$ cat src/rtl/vlog_lex_stream.sv
// Streaming Verilog tokeniser: one byte in, one classified token out, valid/ready on both sides.
// Optional macro VLOG_LEX_SHIFT3_EN extends << / >> to the three-character shifts <<< / >>>.
module vlog_lex_stream #(
  parameter int HASH_W = 32,
  parameter int LINE_W = 16
) (
  input  logic              clk,
  input  logic              rst,
  input  logic              ch_valid,
  input  logic [7:0]        ch_data,
  output logic              ch_ready,
  output logic              tok_valid,
  input  logic              tok_ready,
  output logic [2:0]        tok_kind,
  output logic [HASH_W-1:0] tok_value,
  output logic [7:0]        tok_len,
  output logic [LINE_W-1:0] tok_line
);

  typedef enum logic [3:0] {
    S_IDLE, S_IDENT, S_SYS, S_NUM, S_STR, S_STR_ESC, S_SLASH,
    S_LCOM, S_BCOM, S_BSTAR, S_OPC, S_DONE, S_SH3
  } state_e;

  localparam logic [2:0] K_EOF = 3'd0, K_IDENT = 3'd1, K_SYS = 3'd2, K_NUM = 3'd3;
  localparam logic [2:0] K_STR = 3'd4, K_OP1 = 3'd5, K_OP2 = 3'd6, K_ERR = 3'd7;

  function automatic logic is_alpha(input logic [7:0] c);
    return (c >= "a" && c <= "z") || (c >= "A" && c <= "Z") || c == "_";
  endfunction

  function automatic logic is_digit(input logic [7:0] c);
    return c >= "0" && c <= "9";
  endfunction

  function automatic logic is_ws(input logic [7:0] c);
    return c == 8'h20 || c == 8'h09 || c == 8'h0D || c == 8'h0A;
  endfunction

  function automatic logic is_ident_cont(input logic [7:0] c);
    return is_alpha(c) || is_digit(c) || c == "$";
  endfunction

  function automatic logic is_opc(input logic [7:0] c);
    return c == "<" || c == ">" || c == "=" || c == "!" || c == "&" ||
           c == "|" || c == "+" || c == "-" || c == "*";
  endfunction

  // Doubled operators (except !!) plus the three compare-with-= forms.
  function automatic logic is_pair(input logic [7:0] a, input logic [7:0] c);
    return (a == c && a != "!") || (c == "=" && (a == "<" || a == ">" || a == "!"));
  endfunction

  function automatic logic [7:0] sat_inc(input logic [7:0] n);
    return (n == 8'd255) ? n : n + 8'd1;
  endfunction

  function automatic logic [HASH_W-1:0] op_val(input logic [7:0] a, input logic [7:0] c,
                                               input logic [7:0] e);
    return HASH_W'({a, c, e});
  endfunction

  function automatic logic [HASH_W-1:0] hash_step(input logic [HASH_W-1:0] h,
                                                  input logic [7:0] c);
    return h * HASH_W'(31) + HASH_W'(c);
  endfunction

  function automatic logic [HASH_W-1:0] num_step(input logic [HASH_W-1:0] v,
                                                 input logic [7:0] c);
    return v * HASH_W'(10) + HASH_W'(c - 8'd48);
  endfunction

  // Whether the current state swallows byte c or leaves it for IDLE to re-examine.
  function automatic logic byte_taken(input state_e st, input logic [7:0] c,
                                      input logic [7:0] a);
    logic t;
    t = 1'b0;
    case (st)
      S_IDLE:                                    t = 1'b1;
      S_IDENT, S_SYS:                            t = is_ident_cont(c);
      S_NUM:                                     t = is_digit(c) || c == "_";
      S_STR, S_STR_ESC, S_LCOM, S_BCOM, S_BSTAR: t = (c != 8'h00);
      S_SLASH:                                   t = (c == "/" || c == "*");
      S_OPC:                                     t = is_pair(a, c);
      S_SH3:                                     t = (c == a);
      default:                                   t = 1'b0;
    endcase
    return t;
  endfunction

  state_e              state_q, state_d;
  logic [HASH_W-1:0]   acc_q, acc_d;
  logic [7:0]          len_q, len_d;
  logic [7:0]          c1_q, c1_d;
  logic [LINE_W-1:0]   sline_q, sline_d;
  logic [LINE_W-1:0]   line_q, line_d;
  logic                tok_valid_q, tok_valid_d;
  logic [2:0]          tok_kind_q, tok_kind_d;
  logic [HASH_W-1:0]   tok_value_q, tok_value_d;
  logic [7:0]          tok_len_q, tok_len_d;
  logic [LINE_W-1:0]   tok_line_q, tok_line_d;

  logic                emit, ext3;
  logic [2:0]          ek;
  logic [HASH_W-1:0]   ev;
  logic [7:0]          el;
  logic [LINE_W-1:0]   eline;

  always_ff @(posedge clk) begin
    if (rst) begin
      state_q     <= S_IDLE;
      line_q      <= LINE_W'(1);
      tok_valid_q <= 1'b0;
      tok_kind_q  <= K_EOF;
      tok_value_q <= '0;
      tok_len_q   <= 8'd0;
      tok_line_q  <= LINE_W'(1);
    end else begin
      state_q     <= state_d;
      line_q      <= line_d;
      tok_valid_q <= tok_valid_d;
      tok_kind_q  <= tok_kind_d;
      tok_value_q <= tok_value_d;
      tok_len_q   <= tok_len_d;
      tok_line_q  <= tok_line_d;
    end
  end

  always_ff @(posedge clk) begin
    acc_q   <= acc_d;
    len_q   <= len_d;
    c1_q    <= c1_d;
    sline_q <= sline_d;
  end

  always_comb begin
    state_d     = state_q;
    acc_d       = acc_q;
    len_d       = len_q;
    c1_d        = c1_q;
    sline_d     = sline_q;
    line_d      = line_q;
    tok_valid_d = tok_valid_q;
    tok_kind_d  = tok_kind_q;
    tok_value_d = tok_value_q;
    tok_len_d   = tok_len_q;
    tok_line_d  = tok_line_q;
    emit        = 1'b0;
    ek          = K_EOF;
    ev          = '0;
    el          = 8'd0;
    eline       = line_q;
    ext3        = 1'b0;
`ifdef VLOG_LEX_SHIFT3_EN
    ext3 = (ch_data == c1_q) && (ch_data == "<" || ch_data == ">");
`endif

    if (ch_valid && ch_ready && ch_data == 8'h0A) line_d = line_q + LINE_W'(1);
    if (tok_valid_q && tok_ready) tok_valid_d = 1'b0;

    // Terminators that are not consumed still close the token; the byte waits for IDLE.
    if (ch_valid && !tok_valid_q) begin
      unique case (state_q)
        S_IDLE: begin
          sline_d = line_q;
          len_d   = 8'd1;
          c1_d    = ch_data;
          if (is_ws(ch_data)) begin
          end else if (is_alpha(ch_data)) begin
            state_d = S_IDENT;
            acc_d   = HASH_W'(ch_data);
          end else if (ch_data == "$") begin
            state_d = S_SYS;
            acc_d   = '0;
          end else if (is_digit(ch_data)) begin
            state_d = S_NUM;
            acc_d   = HASH_W'(ch_data - 8'd48);
          end else if (ch_data == 8'h22) begin
            state_d = S_STR;
            acc_d   = '0;
          end else if (ch_data == "/") begin
            state_d = S_SLASH;
          end else if (is_opc(ch_data)) begin
            state_d = S_OPC;
          end else if (ch_data == 8'h00) begin
            state_d = S_DONE;
            emit    = 1'b1;
          end else if (ch_data >= 8'h21 && ch_data <= 8'h7E) begin
            emit = 1'b1; ek = K_OP1; ev = op_val(8'h00, ch_data, 8'h00); el = 8'd1;
          end else begin
            emit = 1'b1; ek = K_ERR; el = 8'd1;
          end
        end
        S_IDENT, S_SYS: begin
          if (is_ident_cont(ch_data)) begin
            acc_d = hash_step(acc_q, ch_data);
            len_d = sat_inc(len_q);
          end else begin
            state_d = S_IDLE;
            emit    = 1'b1;
            eline   = sline_q;
            if (state_q == S_SYS && len_q == 8'd1) begin
              ek = K_ERR; el = 8'd1;
            end else begin
              ek = (state_q == S_SYS) ? K_SYS : K_IDENT; ev = acc_q; el = len_q;
            end
          end
        end
        S_NUM: begin
          if (is_digit(ch_data)) begin
            acc_d = num_step(acc_q, ch_data);
            len_d = sat_inc(len_q);
          end else if (ch_data == "_") begin
            len_d = sat_inc(len_q);
          end else begin
            state_d = S_IDLE;
            emit = 1'b1; ek = K_NUM; ev = acc_q; el = len_q; eline = sline_q;
          end
        end
        S_STR, S_STR_ESC: begin
          len_d = sat_inc(len_q);
          if (ch_data == 8'h00) begin
            state_d = S_IDLE;
            emit = 1'b1; ek = K_ERR; el = 8'd1;
          end else if (state_q == S_STR_ESC) begin
            state_d = S_STR;
            acc_d   = hash_step(acc_q, ch_data);
          end else if (ch_data == 8'h22) begin
            state_d = S_IDLE;
            emit = 1'b1; ek = K_STR; ev = acc_q; el = sat_inc(len_q); eline = sline_q;
          end else if (ch_data == 8'h5C) begin
            state_d = S_STR_ESC;
          end else begin
            acc_d = hash_step(acc_q, ch_data);
          end
        end
        S_SLASH: begin
          if (ch_data == "/") state_d = S_LCOM;
          else if (ch_data == "*") state_d = S_BCOM;
          else begin
            state_d = S_IDLE;
            emit = 1'b1; ek = K_OP1; ev = op_val(8'h00, "/", 8'h00); el = 8'd1; eline = sline_q;
          end
        end
        S_LCOM: begin
          if (ch_data == 8'h00 || ch_data == 8'h0A) state_d = S_IDLE;
        end
        S_BCOM, S_BSTAR: begin
          if (ch_data == 8'h00) begin
            state_d = S_IDLE;
            emit = 1'b1; ek = K_ERR; el = 8'd1;
          end else if (ch_data == "*") state_d = S_BSTAR;
          else if (state_q == S_BSTAR && ch_data == "/") state_d = S_IDLE;
          else state_d = S_BCOM;
        end
        S_OPC: begin
          state_d = S_IDLE;
          eline   = sline_q;
          if (is_pair(c1_q, ch_data)) begin
            if (ext3) state_d = S_SH3;
            else begin
              emit = 1'b1; ek = K_OP2; ev = op_val(8'h00, c1_q, ch_data); el = 8'd2;
            end
          end else begin
            emit = 1'b1; ek = K_OP1; ev = op_val(8'h00, c1_q, 8'h00); el = 8'd1;
          end
        end
`ifdef VLOG_LEX_SHIFT3_EN
        S_SH3: begin
          state_d = S_IDLE;
          emit = 1'b1; ek = K_OP2; eline = sline_q;
          if (ch_data == c1_q) begin
            ev = op_val(c1_q, c1_q, c1_q); el = 8'd3;
          end else begin
            ev = op_val(8'h00, c1_q, c1_q); el = 8'd2;
          end
        end
`endif
        S_DONE: begin
        end
        default: state_d = S_IDLE;
      endcase
    end

    if (emit) begin
      tok_valid_d = 1'b1;
      tok_kind_d  = ek;
      tok_value_d = ev;
      tok_len_d   = el;
      tok_line_d  = eline;
    end
  end

  always_comb begin
    ch_ready = 1'b0;
    if (!rst && !tok_valid_q && state_q != S_DONE)
      ch_ready = byte_taken(state_q, ch_data, c1_q);
  end

  assign tok_valid = tok_valid_q;
  assign tok_kind  = tok_kind_q;
  assign tok_value = tok_value_q;
  assign tok_len   = tok_len_q;
  assign tok_line  = tok_line_q;

endmodule

$ cat config.mk
export PLATFORM = ihp-sg13g2
export DESIGN_NAME = vlog_lex_stream
export DESIGN_NICKNAME = d
export VERILOG_FILES = /design/src/rtl/vlog_lex_stream.sv
export SDC_FILE = /design/constraint.sdc
export NUM_CORES = 1
export LEC_CHECK = 0
export BUFFER_PORTS_ARGS = -buffer_cell sg13g2_buf_2
export CAP_MARGIN = 20
export CELL_PAD_IN_SITES_DETAIL_PLACEMENT = 0
export CELL_PAD_IN_SITES_GLOBAL_PLACEMENT = 1
export CORE_MARGIN = 22
export CORE_UTILIZATION = 54
export CTS_BUF_LIST = sg13g2_buf_8
export DETAILED_ROUTE_END_ITERATION = 8
export HOLD_SLACK_MARGIN = 0.03
export PLACE_DENSITY_LB_ADDON = 0.15
export SLEW_MARGIN = 20
export SYNTH_ARGS = -nofsm -noshare
export SYNTH_HDL_FRONTEND = slang
export SYNTH_SLANG_ARGS = --single-unit
$ cat constraint.sdc
create_clock -name clk -period 9.3 [get_ports clk]
set_clock_uncertainty 0.2 [all_clocks]
set_input_delay 0.465 -clock clk [delete_from_list [all_inputs] [get_ports clk]]
set_output_delay 0.465 -clock clk [all_outputs]
set_load 0.01 [all_outputs]
==> reports/summary.txt, run 1 <==
area of the multi-input gates: 0.0224 mm²
Sequential Area: 0.00705 mm²
root buffer cell: buf_8
RR Startpoint: acc_q[4]
Die Y: 290 µm
TNS Setup: 0 ns
post-synth top area share: 0.215
worst endpoint required time: 9.29 ns
gr ovfl total: 0
status: complete, but fails checks
CP endpoint kind: flop
violated checks: max-fanout violations
Slew headroom: 0.702
crit-path cells: buf_1, buf_1, a221oi_1, nor3_1, or4_1, a221oi_1, o21ai_1, xnor2_1, nand2_1, nor3_2, nand4_1, nor4_2, and3_1, nand3b_1, a22oi_1, and4_1, nand3_1, and4_1
mux share of post-synthesis cell area: 0.0277
critical path peak fanout: 8
Worst Hold Launch: sline_q[6]
Tmin final: 4.27 ns
total CTS buffers: 49
Buffers on Ports: 72
Hold Path Class: reg2reg
drt first-iter violations: 1,389
Core Region: 0.0596 mm²
Detail Route Antenna Nets: 0
simple-gate area share of the yosys netlist: 0.300
slowest CP cell: a221oi_1
Tap Count: 0
Post-Synthesis Cell Area: 0.0328 mm²
row cnt: 64
cell accounting for the most synthesized area: dfrbpq_1
Final Cycle Share: 0.459
TritonCTS clock tree: built
critical path class: reg2reg
per-cell routed wire length: 26.7 µm
Filler cells: 3,515
library cells used by synthesis: 38
Post-Route WL: 78,100 µm
Yosys warnings: 1
Mapped Cells: 2,732
largest net degree at the start of global routing: 17
Die ar.: 0.0843 mm²
largest buffer count on any clock path: 3
dpl hpwl: 63,500 µm
initial core utilization: 0.550
CTS Hold Buffers Added: 0
GPL Wtd Cong: 0.509
Final Setup Violations: 0
Hold Vio Cnt, Final: 0
CP startpoint: acc_q[4]
signal arrival time at the worst endpoint: 4.25 ns
clock transition at the registers of the reported paths: 0.03 ns
critical path buffer and inverter count: 2
compound-gate portion of the synthesized area: 0.219
Clk Latency, worst-skew pair: 0.31 ns
register bit count reported by yosys: 144
Total GRT Usage: 0.119
via count: 19,600
layout cell share with drive strength beyond 1: 0.0468
max-slew violations: 0
drt drc: 0
Num Clock Sinks: 144
vias in the first global route: 18,900
fmax: 0.234 GHz
pins over their fanout limit: 1
Worst path max stage delay: 0.42 ns
syn_area_per_cell: 12.0 µm²
Antenna diodes: 0
initial antenna violation count: 0
unrepaired setup endpoints after global routing: false
Syn-to-layout area delta: 5.56%
vias per cell: 6.68
CP startpoint kind: flop
part of the Yosys area used for sequential elements: 0.215
Max Cap Viol: 0
largest cells by area after synthesis: dfrbpq_1 22%, xnor2_1 11%, a21oi_1 6.3%
Ports: 73
H-tree depth: 5
post-CTS resize count: 0
measured slew at the worst slew-check pin: 0.748 ns
setup bufs post-CTS: 0
Die X: 290 µm
post-synthesis xor/xnor area fraction: 0.136
largest family of logic cells by synthesized area: simple AND/OR/NAND/NOR gates
Most used DFF post-synth: dfrbpq_1
CP delay by family, top: simple AND/OR/NAND/NOR gates
Initial DRT Pass Iterations: 5
first-pass GRT wire length: 122,000 µm
nets@finish: 2,926
-- tightest hold or removal path: stages (launching register included) --
cell and delay, ns:
dfrbpq_1 0.18, nand2_1 0.04, o21ai_1 0.04
-- registers in the layout (all words and copies together) (netlist names), 4 cells and up --
| register | cells |
|---|---|
| sline_q | 16 |
| tok_line | 16 |
| c1_q | 8 |
| len_q | 8 |
| tok_value | 32 |
| state_q | 4 |
| acc_q | 32 |
| line_q | 16 |
| tok_len | 8 |
-- final timing paths --
| check | cells past startpoint | endpoint | slack [ns] |
|---|---|---|---|
| max | 18 | acc_q[31] | 5.03 |
| min | 2 | sline_q[6] | 0.09 |
| max reg2reg | 18 | acc_q[31] | 5.03 |
| min reg2reg | 2 | sline_q[6] | 0.09 |
-- layout by cell type (no fill, tap or decap) --
master,netlist,layout
buf_8,12,49
buf_1,229,247
nand2_1,249,249
a21oi_2,2,2
nor4_2,3,3
xnor2_1,242,242
or2_1,38,38
nand3b_1,19,19
and3_2,1,1
nand4_1,36,36
nor3_1,106,106
nand2b_1,70,70
inv_1,74,90
and4_1,20,20
and2_1,72,72
buf_2,64,72
and3_1,21,21
nand3_1,96,96
a21oi_1,229,229
dfrbpq_1,144,144
xor2_1,65,65
a21o_1,57,57
nor3_2,3,3
nor4_1,21,21
nor2_2,2,2
nand2_2,1,1
mux2_1,50,50
a221oi_1,106,106
inv_2,3,3
nor2_1,280,280
or4_1,6,6
o21ai_1,211,211
or3_1,14,14
inv_4,1,1
a22oi_1,82,82
nor2b_1,76,76
tiehi,1,144
-- routing by layer --
layer | wire (µm) | GRT usage | vias up
Metal1 | - | - | 9707
Metal2 | 38600 | 0.292 | 9100
Metal3 | 35300 | 0.192 | 745
Metal4 | 4120 | 0.00204 | 8
Metal5 | 65 | 0 | -
-- synthesized netlist by cell type, drive strengths merged (78+ instances only) --
cell type	number
a221oi	106
nand2	250
a21oi	231
buf	331
a22oi	82
nor2	282
nand3	96
xnor2	242
o21ai	211
nor3	109
inv	78
dfrbpq	144
-- layout make-up --
type / count / area share
timing repair buffer: 319 / 0.0707
inverter: 78 / 0.0126
multi-input combinational: 2178 / 0.647
clock inverter: 16 / 0.00252
clock buffer: 49 / 0.0334
sequential: 144 / 0.204
tie: 144 / 0.0302
-- kinds of logic (layout without fill, tap and decap cells) --
kind of cell,count (synthesis),after routing
and+or+nand+nor,1134,1134
AOI/OAI and AO/OA,687,687
buffers and inverters,409,462
xor gates and xnor gates,307,307
DFF,144,144
muxes,50,50
other,1,144
-- metrics by stage --
step	setup slack (ns)	utilization	hold WS, ns	cells	cell area (µm²)
floorplan	5.83	-	0.0631	2875	33800
global placement	5.21	0.560	0.0720	2863	33400
detailed placement	5.10	0.560	0.0883	2863	33400
CTS	5.07	0.581	0.0960	2928	34600
global route	4.64	0.581	0.109	2928	34600
finish	5.03	0.581	0.0932	2928	34600
Power of run 1 is not shown: default switching activity piles up to over one toggle a cycle in this logic, so the estimate is an artifact.
==> run 2, diff against run 1 <==
CORE_UTILIZATION = 50   (was 54)
clock period = 4.2 ns   (was 9.3 ns; I/O delays follow)
==> reports/summary.txt, run 2 (same netlist as run 1, synthesis figures left out) <==
GPL Wtd Cong: 0.522 (+2.5%)
Total GRT Usage: 0.114 (-0.00491)
row cnt: 67 (+4.7%)
critical path class: reg2reg
nets@finish: 2,976 (+1.7%)
Max Cap Viol: 0 (unchanged)
largest buffer count on any clock path: 3 (unchanged)
signal arrival time at the worst endpoint: 3.89 ns (-0.36 ns)
CP endpoint kind: flop
dpl hpwl: 64,900 µm (+2.3%)
drt first-iter violations: 1,265 (-8.9%)
R2R Setup Slk: 0.29 ns (-4.75 ns)
Ports: 73 (unchanged)
Hold Path Class: reg2reg
Worst Hold Launch: sline_q[6]
Initial DRT Pass Iterations: 5 (unchanged)
Clk Latency, worst-skew pair: 0.31 ns (about the same)
Metal4 WL: 4560 µm (+11%)
pins over their fanout limit: 1 (unchanged)
Worst path max stage delay: 0.33 ns (-0.09 ns)
CP startpoint: acc_q[5]
Die ar.: 0.0900 mm² (+6.8%)
most frequent cells in the layout: 281 x buf_1, 280 x nor2_1, 249 x nand2_1
vias per cell: 6.57 (-1.6%)
Reg-to-Reg End: acc_q[15]
commonest non-fill, non-tap cell in the layout: buf_1
DP Worst Slack: 0.225 ns (-4.88 ns)
Final Setup Violations: 0 (unchanged)
Sequential Area: 0.00705 mm² (unchanged)
Hold Vio Cnt, Final: 0 (unchanged)
Num Clock Sinks: 144 (unchanged)
measured slew at the worst slew-check pin: 0.467 ns (-0.281 ns)
via count: 19,600 (+0.061%)
Detail Route Antenna Nets: 0 (unchanged)
slowest CP cell: nor4_1
vias in the first global route: 18,800 (-0.58%)
per-cell routed wire length: 27.1 µm (+1.6%)
critical path peak fanout: 7 (-1)
RR Startpoint: acc_q[5]
initial antenna violation count: 0 (unchanged)
routed length on Metal3: 35,400 µm (+0.20%)
Die Y: 300 µm (+3.3%)
FF-to-FF path depth: 28 (+10)
Post-Route WL: 80,700 µm (+3.4%)
Tap Count: 0 (unchanged)
Syn-to-layout area delta: 6.91%
clock transition at the registers of the reported paths: 0.03 ns (about the same)
area of the multi-input gates: 0.0224 mm² (unchanged)
root buffer cell: buf_8
Tmin final: 3.91 ns (-0.353 ns)
first-pass GRT wire length: 124,000 µm (+1.2%)
total CTS buffers: 49 (unchanged)
fmax: 0.256 GHz (+9.0%)
max-slew violations: 0 (unchanged)
Die X: 300 µm (+3.3%)
initial core utilization: 0.506 (-0.0444)
worst endpoint required time: 4.17 ns (-5.12 ns)
drt drc: 0 (unchanged)
Metal2 WL: 40,700 µm (+5.4%)
largest net degree at the start of global routing: 17 (unchanged)
gr ovfl total: 0 (unchanged)
Slew headroom: 0.814 (+0.112)
TritonCTS clock tree: built
H-tree depth: 5 (unchanged)
Buffers on Ports: 72 (unchanged)
Core Region: 0.0648 mm² (+8.8%)
Filler cells: 4,013 (+14%)
Antenna diodes: 0 (unchanged)
hold path cells: 2 (unchanged)
most used cell along the critical path: buf_1
status: complete, but fails checks
CP startpoint kind: flop
violated checks: max-fanout violations
final setup margin: 0.287 ns (-4.75 ns)
Hold EP: sline_q[6]
Final Cycle Share: 0.932 (+0.473)
layout cell share with drive strength beyond 1: 0.0500 (+0.00324)
==> run 2: cell count changes in the layout (fill, tap and decap cells not counted), sizes merged <==
cell         previous run  this run
buf                   368       414
dlygate4sd3             0         4
==> run 2: area by class of cell <==
class,count,area share
Multi-Input combinational cell,2178,0.639
Sequential cell,144,0.201
Timing Repair Buffer,369,0.0824
Clock buffer,49,0.0330
Tie cell,144,0.0298
Inverter,78,0.0124
Clock inverter,16,0.00249
==> run 2: worst max-delay path by stage <==
stage                       endpoint  cells after the start
after floorplan           line_q[15]                     23
after global placement     acc_q[31]                     18
after detailed placement   acc_q[31]                     18
after CTS                  acc_q[31]                     18
after global routing       acc_q[31]                     20
final                      acc_q[15]                     28
==> run 2: timing repair <==
item	4_1_cts	5_1_grt
resized for setup	0	0
endpoints found under the hold margin	9	0
setup endpoints to repair	0	6
setup buffers	0	27
hold buffers	4	0
==> run 2: metal layers <==
layer | track usage | part of all wire | up-vias
Metal5 | 0 | 0.0011 | -
Metal3 | 0.180 | 0.44 | 680
Metal4 | 0.00513 | 0.056 | 12
Metal2 | 0.282 | 0.50 | 9092
Metal1 | - | - | 9788
==> run 2: critical path, delay by kind of cell (launching register included) <==
kind,cells,cell delay [ns]
AOI/OAI and AO/OA,4,0.32
xor gates and xnor gates,4,0.70
buffers and inverters,15,1.31
DFF,1,0.23
and+or+nand+nor,5,1.00
==> run 2: stage by stage <==
step                cell area (µm²)  cells  setup TNS (ns)   util  hold slack (ns)
floorplan                     33800   2875               0      -           0.0631
global placement              33500   2882               0  0.517           0.0727
detailed placement            33500   2882               0  0.517           0.0793
CTS                           34800   2951               0  0.537           0.0574
global route                  35000   2978         -0.0533  0.541           0.0783
finish                        35000   2978               0  0.541           0.0862
Power of run 2 is left out for the same reason.
==> run 3, diff against run 2 <==
clock period = 4.3 ns   (was 4.2 ns; I/O delays follow)
==> reports/summary.txt, run 3 (same netlist as run 1, synthesis figures left out) <==
Tap Count: 0 (unchanged)
post-CTS resize count: 0 (unchanged)
row cnt: 67 (unchanged)
crit-path cells: buf_1, buf_1, buf_1, nand2b_1, nand4_1, nand2_1, xnor2_1, xnor2_1, xor2_1, nand2b_1, and4_1, nand3_1, a221oi_1, o21ai_1, nor3_1, o21ai_1, nand2_1, mux2_1, o21ai_1, and4_1
vias in the first global route: 18,900 (+0.72%)
commonest non-fill, non-tap cell in the layout: nor2_1
Hold Path Class: in2reg
Slew headroom: 0.749 (-0.0650)
Die ar.: 0.0900 mm² (unchanged)
Worst path max stage delay: 0.32 ns (about the same)
TNS Setup: 0 ns (unchanged)
most frequent cells in the layout: 280 x nor2_1, 264 x buf_1, 249 x nand2_1
grt peak-use layer: Metal2
via count: 19,700 (+0.59%)
max-slew violations: 0 (unchanged)
Buffers on Ports: 72 (unchanged)
Core Region: 0.0648 mm² (unchanged)
first-pass GRT wire length: 126,000 µm (+2.1%)
DP Worst Slack: 0.399 ns (+0.174 ns)
grt Metal2 use: 0.293 (+0.0107)
measured slew at the worst slew-check pin: 0.630 ns (+0.163 ns)
drt first-iter violations: 1,346 (+6.4%)
per-cell routed wire length: 27.7 µm (+2.0%)
Num Clock Sinks: 144 (unchanged)
Hold Vio Cnt, Final: 0 (unchanged)
H-tree depth: 5 (unchanged)
dpl hpwl: 66,000 µm (+1.7%)
critical path class: reg2reg
Critical Path Stages: 20 (-29%)
FF-to-FF path depth: 20 (-29%)
Max Cap Viol: 0 (unchanged)
Tmin final: 3.93 ns (+0.0192 ns)
violated checks: max-fanout violations
Die Y: 300 µm (unchanged)
Initial DRT Pass Iterations: 5 (unchanged)
Ports: 73 (unchanged)
Post-Route WL: 81,700 µm (+1.2%)
Metal4 GRT Util: 0.00283 (-0.00230)
CP startpoint: acc_q[4]
critical path peak fanout: 8 (+1)
CP endpoint kind: flop
post-route insts no fill: 2,953 (-0.84%)
Syn-to-layout area delta: 6.23%
slowest CP cell: nand4_1
Total GRT Usage: 0.117 (+0.00266)
final setup margin: 0.368 ns (+0.0808 ns)
drt drc: 0 (unchanged)
largest net degree at the start of global routing: 17 (unchanged)
Antenna diodes: 0 (unchanged)
cell count after placement: 2,881 (-0.035%)
pins over their fanout limit: 1 (unchanged)
largest buffer count on any clock path: 3 (unchanged)
Final Cycle Share: 0.915 (-0.0172)
unrepaired setup endpoints after global routing: false
gr ovfl total: 0 (unchanged)
TritonCTS clock tree: built
initial core utilization: 0.506 (unchanged)
Clk Latency, worst-skew pair: 0.31 ns (about the same)
layout cell share with drive strength beyond 1: 0.0481 (-0.00195)
Worst Hold Launch: ch_data[3]
critical path buffer and inverter count: 3 (-12)
Min Hold Slack: 0.0721 ns (-0.0142 ns)
Final Setup Violations: 0 (unchanged)
clock transition at the registers of the reported paths: 0.03 ns (about the same)
CP delay by family, top: simple AND/OR/NAND/NOR gates
routing usage on Metal3: 0.183 (+0.00283)
root buffer cell: buf_8
hold path cells: 3 (+1)
Detail Route Antenna Nets: 0 (unchanged)
status: complete, but fails checks
RR Startpoint: acc_q[4]
CP startpoint kind: flop
GPL Wtd Cong: 0.502 (-3.7%)
worst endpoint required time: 4.28 ns (+0.11 ns)
Die X: 300 µm (unchanged)
Filler cells: 4,012 (-0.025%)
nets@finish: 2,951 (-0.84%)
total CTS buffers: 49 (unchanged)
initial antenna violation count: 0 (unchanged)
vias per cell: 6.67 (+1.4%)
fmax: 0.254 GHz (-0.49%)
signal arrival time at the worst endpoint: 3.91 ns (+0.02 ns)
run 3: cell types whose count changed in the layout (fill, tap and decap cells not counted):
cell	before	now
buf_4	1	0
buf_2	82	77
buf_8	50	49
buf_1	281	264
dlygate4sd3_1	4	3
run 3: cell type report:
cell class | instances | area [µm²] | area share
inverter | 78 | 435 | 0.0125
clock inverter | 16 | 87.1 | 0.00250
sequential | 144 | 7050 | 0.203
multi-input combinational | 2178 | 22400 | 0.643
timing repair buffer | 344 | 2660 | 0.0765
tie | 144 | 1050 | 0.0300
clock buffer | 49 | 1160 | 0.0332
run 3: path summary, 6_finish.rpt:
kind,to,slack [ns]
setup reg to reg,acc_q[31],0.37
hold reg to reg,sline_q[6],0.09
setup / recovery,acc_q[31],0.37
hold / removal,tok_value[3],0.07
run 3: metal layers:
layer   routed length (µm)  share of wire
Metal2               41300           0.51
Metal3               35900           0.44
Metal4                4370          0.054
Metal5                  13        0.00016
run 3: worst reg2reg max path: stages, from the launching register on:
cell and delay [ns]:
dfrbpq_1 0.22, buf_1 0.19, buf_1 0.14, buf_1 0.19
nand2b_1 0.11, nand4_1 0.32, nand2_1 0.12, xnor2_1 0.18
xnor2_1 0.14, xor2_1 0.21, nand2b_1 0.11, and4_1 0.17
nand3_1 0.22, a221oi_1 0.25, o21ai_1 0.17, nor3_1 0.18
o21ai_1 0.12, nand2_1 0.12, mux2_1 0.18, o21ai_1 0.09
and4_1 0.14
run 3: what timing repair did:
| item | in CTS | in global routing |
|---|---|---|
| hold buffers | 3 | 0 |
| setup buffers | 0 | 4 |
| setup endpoints to repair | 0 | 2 |
| endpoints found under the hold margin | 3 | 0 |
run 3: through the flow:
step	cell area, µm²	util
floorplan	33800	-
global placement	33500	0.517
detailed placement	33500	0.517
CTS	34800	0.537
global route	34800	0.537
finish	34800	0.537
Power of run 3 is left out for the same reason.
